## src/rtl/stream_pack_if.sv

```systemverilog
// AXI4-Stream master-side bundle for stream_pack: valid/data/last forward,
// ready backward. The packer drives through the master modport.
interface stream_pack_if #(
  parameter int DW = 32
);
  logic          m_tvalid;
  logic [DW-1:0] m_tdata;
  logic          m_tlast;
  logic          m_tready;

  modport master (output m_tvalid, output m_tdata, output m_tlast, input m_tready);
  modport slave  (input  m_tvalid, input  m_tdata, input  m_tlast, output m_tready);
endinterface

```

## src/rtl/stream_pack.sv

```systemverilog
// stream_pack: snapshots CORENUM core results on a load pulse and emits them
// one core per beat on an AXI4-Stream master, honouring backpressure.
// Optional header beat (16-bit frame sequence number) when the macro
// STREAM_PACK_HDR_EN is defined; default build has no header.
module stream_pack #(
  parameter int CORENUM = 16,
  parameter int DW      = 32
) (
  input  logic                  clk,
  input  logic                  rst,
  input  logic                  load,
  input  logic [CORENUM*DW-1:0] core_data,
  stream_pack_if.master         m_axis,
  output logic                  busy,
  output logic                  drop_err
);

`ifdef STREAM_PACK_HDR_EN
  localparam int HDR = 1;
`else
  localparam int HDR = 0;
`endif
  localparam int FLEN = CORENUM + HDR;
  localparam int IW   = $clog2(CORENUM + 1);
  localparam logic [IW-1:0] LAST_IDX = IW'(FLEN - 1);

  typedef enum logic {IDLE, SEND} state_t;

  state_t                      state, state_n;
  logic [IW-1:0]               idx, idx_n;
  logic [CORENUM-1:0][DW-1:0]  snap, snap_n;
  logic                        hs, last, capture, drop;
  logic                        tvalid_n, tlast_n;
  logic [DW-1:0]               tdata_n;
`ifdef STREAM_PACK_HDR_EN
  logic [15:0]                 seq, seq_n;
`endif

  assign hs   = m_axis.m_tvalid & m_axis.m_tready;
  assign last = (idx == LAST_IDX);

  // Registers: state, beat index, snapshot and all (registered) outputs.
  always_ff @(posedge clk) begin
    if (rst) begin
      state           <= IDLE;
      idx             <= '0;
      snap            <= '0;
      m_axis.m_tvalid <= 1'b0;
      m_axis.m_tdata  <= '0;
      m_axis.m_tlast  <= 1'b0;
      busy            <= 1'b0;
      drop_err        <= 1'b0;
`ifdef STREAM_PACK_HDR_EN
      seq             <= '0;
`endif
    end else begin
      state           <= state_n;
      idx             <= idx_n;
      snap            <= snap_n;
      m_axis.m_tvalid <= tvalid_n;
      m_axis.m_tdata  <= tdata_n;
      m_axis.m_tlast  <= tlast_n;
      busy            <= (state_n == SEND);
      drop_err        <= drop_err | drop;
`ifdef STREAM_PACK_HDR_EN
      seq             <= seq_n;
`endif
    end
  end

  // Next state / index: load is only taken in IDLE or on the final handshake;
  // anywhere else in SEND it is dropped and flagged.
  always_comb begin
    state_n = state;
    idx_n   = idx;
    capture = 1'b0;
    drop    = 1'b0;
    case (state)
      IDLE: begin
        if (load) begin
          capture = 1'b1;
          idx_n   = '0;
          state_n = SEND;
        end
      end
      SEND: begin
        if (hs && last) begin
          idx_n = '0;
          if (load) capture = 1'b1;
          else      state_n = IDLE;
        end else begin
          if (hs)   idx_n = idx + 1'b1;
          if (load) drop  = 1'b1;
        end
      end
      default: state_n = IDLE;
    endcase
    snap_n = capture ? core_data : snap;
`ifdef STREAM_PACK_HDR_EN
    seq_n = (hs && last) ? seq + 16'd1 : seq;
`endif
  end

  // Next output values, computed from next state so outputs can be registered
  // without a cycle of lag (beat 0 is visible the cycle after load).
  always_comb begin
    tvalid_n = (state_n == SEND);
    tlast_n  = tvalid_n && (idx_n == LAST_IDX);
    tdata_n  = '0;
    if (tvalid_n) begin
      for (int k = 0; k < CORENUM; k++)
        if (idx_n == IW'(k + HDR)) tdata_n = snap_n[k];
`ifdef STREAM_PACK_HDR_EN
      if (idx_n == '0) tdata_n = DW'(seq_n);
`endif
    end
  end

endmodule

```

## src/flat_wrapper.sv

```systemverilog
// flat-port wrapper written by rule: the top's interface ports become plain ports
module stream_pack_flat 
#(
  parameter int CORENUM = 16,
  parameter int DW      = 32
)
  (clk, rst, load, core_data, busy, drop_err, m_axis_m_tvalid, m_axis_m_tdata, m_axis_m_tlast, m_axis_m_tready);
  stream_pack_if #(.DW(DW)) m_axis_i ();
  input  logic clk;
  input  logic rst;
  input  logic load;
  input  logic [CORENUM*DW-1:0] core_data;
  output logic busy;
  output logic drop_err;
  output wire logic [$bits(m_axis_i.m_tvalid)-1:0] m_axis_m_tvalid;
  output wire logic [$bits(m_axis_i.m_tdata)-1:0] m_axis_m_tdata;
  output wire logic [$bits(m_axis_i.m_tlast)-1:0] m_axis_m_tlast;
  input wire logic [$bits(m_axis_i.m_tready)-1:0] m_axis_m_tready;
  assign m_axis_m_tvalid = m_axis_i.m_tvalid;
  assign m_axis_m_tdata = m_axis_i.m_tdata;
  assign m_axis_m_tlast = m_axis_i.m_tlast;
  assign m_axis_i.m_tready = m_axis_m_tready;
  stream_pack #(.CORENUM(CORENUM), .DW(DW)) u_core (.clk(clk), .rst(rst), .load(load), .core_data(core_data), .m_axis(m_axis_i), .busy(busy), .drop_err(drop_err));
endmodule
```

## config.mk

```make
export PLATFORM = asap7
export DESIGN_NAME = stream_pack_flat
export DESIGN_NICKNAME = d
export VERILOG_FILES = /design/src/rtl/stream_pack_if.sv /design/src/rtl/stream_pack.sv /design/src/flat_wrapper.sv
export SDC_FILE = /design/constraint.sdc
export NUM_CORES = 1
export LEC_CHECK = 0
export BUFFER_PORTS_ARGS = -buffer_cell BUFx2_ASAP7_75t_R
export CAP_MARGIN = 40
export CORE_MARGIN = 1.5
export CORE_UTILIZATION = 60
export CORNER = WC
export DETAILED_ROUTE_END_ITERATION = 12
export PLACE_DENSITY = 0.92
export SLEW_MARGIN = 20
export SYNTH_ARGS = -nofsm -noshare
export SYNTH_HDL_FRONTEND = slang
export SYNTH_SLANG_ARGS = --single-unit
export TNS_END_PERCENT = 50
```

## constraint.sdc

```tcl
# times in ps, capacitances in fF
create_clock -name clk -period 1005 [get_ports clk]
set_clock_uncertainty 10 [all_clocks]
set_input_delay 251.25 -clock clk [delete_from_list [all_inputs] [get_ports clk]]
set_output_delay 251.25 -clock clk [all_outputs]
set_load 1 [all_outputs]
```

==> impl_metrics.tcl, run 1 <==
set metrics [dict create \
    layout.nets 4005 \
    required_ps 1113 \
    crit_path_top_delay_cell "DFFHQNx3" \
    outcome "finished, final reports clean" \
    cts_resized 0 \
    yosys_register_bits 552 \
    viasPerCell 8.43 \
    cts_buffer_depth 3 \
    path_max_fanout 23 \
    core_area_um2 679 \
    grt_pass1_vias 27011 \
    hold_path_depth 2 \
    drt_wl_total_um 11700 \
    route.antenna.remaining_nets 0 \
    drive_gt1_frac 0.439 \
    finalCriticalPeriod_ps 813 \
    yosysWarnings 1 \
    cp.depth 11 \
    synth_cell_type_count 34 \
    grt_overflow 0 \
    place_congestion 0.638 \
    rsz0062_at_grt "no" \
    die_h_um 29.2 \
    synth_fp_nets 3679 \
    gr-usage-all-layers 0.155 \
    hold_viol 0 \
    max_stage_delay_ps 162 \
    setup_viol 0 \
    fin_crit_sh 0.809 \
    postSynthCellCount 3163 \
    drcViolationCount 0 \
    initial_core_util 0.608 \
    ios 552 \
    ys_seq_area_frac 0.390 \
    wl_per_cell_um 3.11 \
    tns_ps 0 \
    num_antenna_cells 0 \
    start_kind "flop" \
    cp-end-kind "flop" \
    clk_pin_slew_ps 26 \
    hp-class "flop to flop" \
    cts_setup_buffers 0 \
    power_uw 1190 \
    ff2ff_path_depth 11 \
    ir_drop_uv 1760 \
    fmax_ghz 1.23 \
    die_w_um 29.2 \
    worstMarginPinSlew_ps 257 \
    crit_chain "NOR2x1, AND4x1, OA21x2, BUFx2, AND3x1, BUFx2, AO222x2, AO22x1, AO21x1, AO221x1, AO222x2" \
    ctsHoldBuffers 0 \
    cap_violations 0 \
    netlist_area_um2 413 \
    clock_latency_ps 150 \
    path_delay_family "compound AO/OA/AOI/OAI gates" \
    crit_type "flop to flop" \
    dp_hpwl_um 8920 \
    cts_buffers 29 \
    synthArstFlopShare 0 \
    io_buffers 551 \
    n_fill_cell 3272 \
    cts_root_buffer "BUFx8" \
    cp.arrival_ps 922 \
    drt_iter0_markers 1080 \
    grt_max_degree 123 \
    final_common_cell "BUFx2" \
    cts_tree "done" \
    slew_headroom 0.197 \
    avgSynthCellArea_um2 0.131 \
    slew_violations 0 \
    final_cell_mix "BUFx2 (584), DFFHQNx1 (551), NOR2x1 (363)" \
    worstPathBufferInverterCount 2 \
    dr.pass1.iters 5 \
    core.rowCount 96 \
    powerDensity_nw_per_um2 2600 \
    vias 31625 \
    h-tree-depth 1 \
    syn2layout_area_growth_pct 11.1 \
    die_area_um2 854 \
    clock_sinks 552 \
    leakagePower_uw 5.61 \
    grt_pass1_wl_um 16500 \
    ys.flop_type "DFFHQNx1" \
]
==> tightest hold or removal path, stage by stage, from the launching register on <==
cell and delay (ps):
DFFHQNx1 75, NAND2x1 17, AND3x1 25
==> final timing paths <==
kind                            slack, ps                         to                    from
worst max-delay path                  192  u_core.m_axis.m_tdata[10]  u_core.m_axis.m_tvalid
worst min-delay path                   85           u_core.snap[175]        u_core.snap[175]
worst max register to register        192  u_core.m_axis.m_tdata[10]  u_core.m_axis.m_tvalid
worst min register to register         85           u_core.snap[175]        u_core.snap[175]
==> synthesized netlist by cell type, types with 2 or more instances <==
library cell  instances  share of area
AO22x1               30         0.0095
OR4x1                 5         0.0012
AO32x1               30         0.0085
BUFx3                55          0.012
AND4x1                2        0.00049
OR3x1                 9         0.0019
DFFHQNx1            552           0.39
AO21x1              286          0.061
OR2x2                33         0.0070
AO221x1              63          0.022
OAI21x1              65          0.018
AND3x1               40         0.0085
BUFx2               284          0.050
NAND3x1               2        0.00078
OA21x2              211          0.052
AO222x2              55          0.023
AND2x2              248          0.053
NOR2x1              363          0.077
AOI21x1              66          0.019
OAI22x1              39          0.014
BUFx4f                3        0.00085
AO211x2              59          0.033
NAND2x1             214          0.045
INVx1               202          0.021
OA211x2             238          0.067
==> flip-flops by register name (all words and copies together) (netlist names) <==
| signal | count |
|---|---|
| u_core.snap | 512 |
| u_core.m_axis.m_tdata | 32 |
| u_core.idx | 5 |
| u_core.drop_err | 1 |
| u_core.m_axis.m_tlast | 1 |
| u_core.m_axis.m_tvalid | 1 |
==> cell families (layout without fill, tap and decap cells) <==
kind of cell           after synthesis  count (layout)  synth area share
AO/OA/AOI/OAI                     1144            1144             0.329
XOR/XNOR                             1               1          0.000388
buffers and inverters              546             894            0.0845
flip-flops                         552             552             0.390
AND/OR/NAND/NOR                    920             920             0.197
==> final cells by class <==
cell class                      count  area (µm²)  area share
Sequential cell                   552         161       0.351
Timing Repair Buffer              638        51.5       0.112
Inverter                          203        8.94      0.0195
Tap cell                          241        7.03      0.0153
Clock buffer                       46        12.2      0.0265
Clock inverter                      7        1.09     0.00238
Multi-Input combinational cell   2065         217       0.473
==> per-stage QoR <==
stage / cells / hold WS, ps / worst slack (ps) / instance area [µm²] / utilization
finish: 3752 / 84.8 / 192 / 459 / 0.676
global route: 3752 / 86.7 / 185 / 459 / 0.676
CTS: 3740 / 84.4 / 183 / 455 / 0.671
detailed placement: 3687 / 84.1 / 95.5 / 442 / 0.651
global placement: 3687 / 83.5 / 99.0 / 442 / 0.651
floorplan: 3163 / 82.0 / 243 / 413 / -
==> per-layer routing <==
metal / routed length [µm] / share of wire / GRT usage
M2: 3620 / 0.31 / 0.341
M3: 5180 / 0.44 / 0.291
M4: 2020 / 0.17 / 0.0661
M5: 818 / 0.070 / 0.0637
M6: 4 / 0.00034 / 0
M7: 29 / 0.0025 / 0.00279
==> where the power goes <==
part | switching (µW) | internal (µW)
clock | 180 | 203
combinational | 124 | 118
sequential | 11.0 | 553
(Power assumes the default switching activity.)
==> run 2: changes to the inputs <==
- CORE_UTILIZATION: 60 -> 57
- PLACE_DENSITY: 0.92 -> 0.89
- clock period: 1005 -> 810 ps (I/O delays scaled with it)
==> run 2 against run 1 <==
  * Fmax rose by 8.6%
  * Critical path type unchanged
  * Critical path depth did not move
  * Worst hold slack improved by 0.22 ps
  * Largest cell class unchanged
  * Clock-buffer cell count fell by 4
  * Die area rose by 4.7%
  * Core utilization fell by 3.2 points
  * Routed wire length fell by 1.1%
  * Design area rose by 0.88%
  * Flip-flop and latch count did not move
  * Power rose by 25%
  * Register-to-register slack got worse by 130 ps
==> impl_metrics.tcl, run 2 (same netlist as run 1, synthesis figures left out) <==
set metrics [dict create \
    drt_iter0_markers 944 \
    dr_wl_m3_um 5220 \
    powerDensity_nw_per_um2 3230 \
    hold_start "u_core.snap[166]" \
    cp-end-kind "flop" \
    cts_tree "done" \
    initial_core_util 0.574 \
    reg2reg_slack_ps 61 \
    path_max_fanout 42 \
    core.rowCount 99 \
    dr.pass1.iters 4 \
    final_common_cell "BUFx2" \
    num_antenna_cells 0 \
    ir_drop_uv 2520 \
    grt_overflow 0 \
    die_area_um2 895 \
    cts_setup_buffers 0 \
    wl_per_cell_um 3.04 \
    die_h_um 29.9 \
    hold_path_end "u_core.snap[166]" \
    drive_gt1_frac 0.446 \
    core_area_um2 719 \
    required_ps 931 \
    gr-usage-all-layers 0.147 \
    grt_pass1_vias 27536 \
    die_w_um 29.9 \
    h-tree-depth 1 \
    ios 552 \
    clock_sinks 552 \
    top_register "u_core.snap" \
    place_congestion 0.594 \
    outcome "finished, final reports clean" \
    drcViolationCount 0 \
    clk_pin_slew_ps 26 \
    start_kind "flop" \
    route.m4.wl_um 1950 \
    n_fill_cell 3478 \
    cap_violations 0 \
    io_buffers 551 \
    drt_wl_total_um 11500 \
    grt_pass1_wl_um 16500 \
    cts_buffers 31 \
    grt_max_degree 125 \
    r2r_end "u_core.m_axis.m_tdata[16]" \
    whs_ps 85.1 \
    hp-class "flop to flop" \
    layout.nets 4041 \
    route.antenna.remaining_nets 0 \
    cp.arrival_ps 870 \
    slew_headroom 0.146 \
    clock_latency_ps 152 \
    fin_crit_sh 0.925 \
    hold_viol 0 \
    multi_input_area_um2 217 \
    drt-m2-wl_um 3650 \
    slew_violations 0 \
    fmax_ghz 1.33 \
    leakagePower_uw 5.72 \
    final_cell_mix "BUFx2 (578), DFFHQNx1 (551), NOR2x1 (363)" \
    syn2layout_area_growth_pct 12.1 \
    viasPerCell 8.25 \
    largestRegisters "u_core.snap: 512 flops, u_core.m_axis.m_tdata: 32 flops, u_core.idx: 5 flops" \
    maxUsedRoutingLayer "M6" \
    largest_reg_flops 512 \
    r2r_start "u_core.idx[2]" \
    vias 31328 \
    cts_root_buffer "BUFx8" \
    ff2ff_path_depth 11 \
    dp_hpwl_um 8870 \
    hold_path_depth 2 \
    regArea_um2 161 \
    cts_buffer_depth 3 \
    setup_viol 0 \
    crit_type "flop to flop" \
    worstMarginPinSlew_ps 273 \
    finalCriticalPeriod_ps 749 \
    cts_resized 0 \
    tns_ps 0 \
    rsz0062_at_grt "no" \
    ctsHoldBuffers 0 \
]
-- run 2: report_power, final --
part           switching, µW  internal [µW]
registers               13.0            686
clock network            232            257
logic                    153            148
total                    398           1090
-- run 2: how the worst max path moves through the flow --
stage,startpoint,to,depth (start not counted)
6_report,u_core.idx[2],u_core.m_axis.m_tdata[16],11
5_1_grt,u_core.idx[2],u_core.m_axis.m_tdata[1],11
4_1_cts,u_core.idx[2],u_core.m_axis.m_tdata[9],11
3_5_place_dp,m_axis_m_tready,u_core.m_axis.m_tdata[1],11
3_3_place_gp,m_axis_m_tready,u_core.m_axis.m_tdata[9],11
2_1_floorplan,load,u_core.m_axis.m_tdata[21],11
-- run 2: worst max-delay path, cell delays in order, from the launching register on --
cell and delay, ps:
DFFHQNx1 124, NOR2x2 44, AND5x2 61, BUFx6f 36, BUFx5 58, OA211x2 70
AO21x1 41, AO222x2 63, AO22x1 52, AO21x1 46, AO221x1 47, AO222x2 62
-- run 2: metrics by stage --
step	power (µW)	cells	cell area, µm²	util	setup WS (ps)
2_1_floorplan	950	3163	413	-	96.5
3_5_place_dp	1020	3736	448	0.623	8.82
5_1_grt	1520	3797	463	0.644	58.7
4_1_cts	1490	3793	462	0.642	81.9
6_report	1500	3797	463	0.644	60.8
3_3_place_gp	1020	3736	448	0.623	10.6
-- run 2: metal layers --
| metal | vias up | GRT usage |
|---|---|---|
| M7 | - | 0 |
| M6 | 0 | 0 |
| M5 | 12 | 0.0521 |
| M4 | 413 | 0.0638 |
| M3 | 2684 | 0.281 |
| M2 | 16595 | 0.324 |
| M1 | 11624 | - |
-- run 2: cell type report --
class / instances / share of cell area
inverter: 203 / 0.0193
multi-input combinational: 2065 / 0.469
clock buffer: 42 / 0.0261
timing repair buffer: 672 / 0.118
clock inverter: 15 / 0.00397
sequential: 552 / 0.348
tap: 248 / 0.0156
==> run 3: changes to the inputs <==
- CORE_MARGIN: 1.5 -> 2
- CORE_UTILIZATION: 57 -> 42
- PLACE_DENSITY: 0.89 -> 0.71
==> run 3 against run 2 <==
  * Register-to-register slack improved by 6 ps
  * Clock-buffer cell count rose by 7
  * Worst hold slack got worse by 0.44 ps
  * Clock power rose by 5.5%
  * Core utilization fell by 16 points
  * Sequential power barely moved
  * Largest cell class unchanged
  * Design area rose by 1.5%
==> impl_metrics.tcl, run 3 (same netlist as run 1, synthesis figures left out) <==
set metrics [dict create \
    clk_pin_slew_ps 23 \
    core_area_um2 971 \
    vias 31487 \
    h-tree-depth 2 \
    cts_buffers 34 \
    worstMarginPinSlew_ps 248 \
    grt_max_degree 131 \
    cp-end-kind "flop" \
    fmax_ghz 1.35 \
    core.rowCount 115 \
    ctsHoldBuffers 0 \
    hp-class "flop to flop" \
    gr-usage-all-layers 0.117 \
    ir_drop_uv 1580 \
    required_ps 923 \
    grt_overflow 0 \
    drt_iter0_markers 963 \
    drt_wl_total_um 12900 \
    max_stage_delay_ps 124 \
    fin_crit_sh 0.917 \
    finalInstanceArea_um2 470 \
    grt_pass1_wl_um 18000 \
    grt_pass1_vias 27239 \
    place_area_um2 452 \
    die_h_um 35.4 \
    cts_buffer_depth 3 \
    drive_gt1_frac 0.453 \
    drcViolationCount 0 \
    final_cell_mix "BUFx2 (608), DFFHQNx1 (551), NOR2x1 (363)" \
    crit_path_top_delay_cell "DFFHQNx1" \
    slew_violations 0 \
    cts_setup_buffers 0 \
    layout.nets 4090 \
    hold_viol 0 \
    num_antenna_cells 0 \
    cp.arrival_ps 856 \
    crit_type "flop to flop" \
    initial_core_util 0.425 \
    cts_root_buffer "BUFx8" \
    syn2layout_area_growth_pct 13.8 \
    dr.pass1.iters 7 \
    slew_headroom 0.226 \
    dp_hpwl_um 10200 \
    place_congestion 0.631 \
    ios 552 \
    rsz0062_at_grt "no" \
    cts_tree "done" \
    viasPerCell 8.10 \
    die_area_um2 1250 \
    clock_latency_ps 139 \
    powerDensity_nw_per_um2 3260 \
    path_max_fanout 23 \
    path_delay_family "compound AO/OA/AOI/OAI gates" \
    leakagePower_uw 5.85 \
    die_w_um 35.4 \
    outcome "finished, final reports clean" \
    worstPathBufferInverterCount 2 \
    largestRegisters "u_core.snap: 512 flops, u_core.m_axis.m_tdata: 32 flops, u_core.idx: 5 flops" \
    clock_sinks 552 \
    io_buffers 551 \
    top_register "u_core.snap" \
    route.antenna.remaining_nets 0 \
    cts_resized 0 \
    largest_reg_flops 512 \
    cap_violations 0 \
    setup_viol 0 \
    finalCriticalPeriod_ps 743 \
    wl_per_cell_um 3.32 \
    start_kind "flop" \
    whs_ps 84.6 \
    crit_chain "NOR2x2, AND5x2, BUFx6f, BUFx5, OA211x2, AO21x1, AO222x2, AO22x1, AO21x1, AO221x1, AO222x2" \
    final_common_cell "BUFx2" \
]
==> run 3: changes by cell type in the layout (fill, tap and decap cells not counted), sizes merged <==
cell | previous run | this run
INV | 216 | 211
CKINVDC | 2 | 3
BUF | 714 | 767
==> run 3: final cells by class <==
| type | count | area [µm²] |
|---|---|---|
| multi-input cells | 2065 | 217 |
| clock inverters | 11 | 1.94 |
| repair buffers | 718 | 59.2 |
| clock buffers | 49 | 13.2 |
| inverters | 203 | 8.94 |
| fillers | 4864 | 501 |
| flip-flops and latches | 552 | 161 |
| well taps | 288 | 8.40 |
==> run 3: power by group <==
group / internal, µW / switching (µW) / total [µW]
registers: 687 / 12.9 / 701
clock network: 275 / 241 / 517
logic: 151 / 158 / 313
total: 1110 / 412 / 1530
==> run 3: per-stage QoR <==
stage,util,setup WS (ps),setup TNS [ps],total power [µW],instances
floorplan,-,96.5,0,950,3163
finish,0.484,66.9,0,1530,3886
global placement,0.466,0.809,0,1030,3819
CTS,0.482,77.0,0,1530,3879
global route,0.484,51.3,0,1560,3886
detailed placement,0.466,-0.487,-0.487,1030,3819
==> run 3: final timing paths <==
path / startpoint / slack (ps) / cells past startpoint / end
max: u_core.idx[2] / 67 / 11 / u_core.m_axis.m_tdata[10]
min: u_core.snap[188] / 85 / 2 / u_core.snap[188]
max reg2reg: u_core.idx[2] / 67 / 11 / u_core.m_axis.m_tdata[10]
min reg2reg: u_core.snap[188] / 85 / 2 / u_core.snap[188]
==> run 3: worst reg2reg max path: cells and delay by family (launching register included) <==
family,cells,stage delay (ps)
compound gates,7,386
flops,1,124
simple gates,2,109
buf+inv,2,104
==> run 3: routing by layer <==
layer,share of wire,routed length (µm),GRT usage
M2,0.35,4580,0.269
M4,0.15,1930,0.0524
M6,0.00070,9,0
M3,0.43,5580,0.212
M7,0,0,0
M5,0.062,806,0.0438
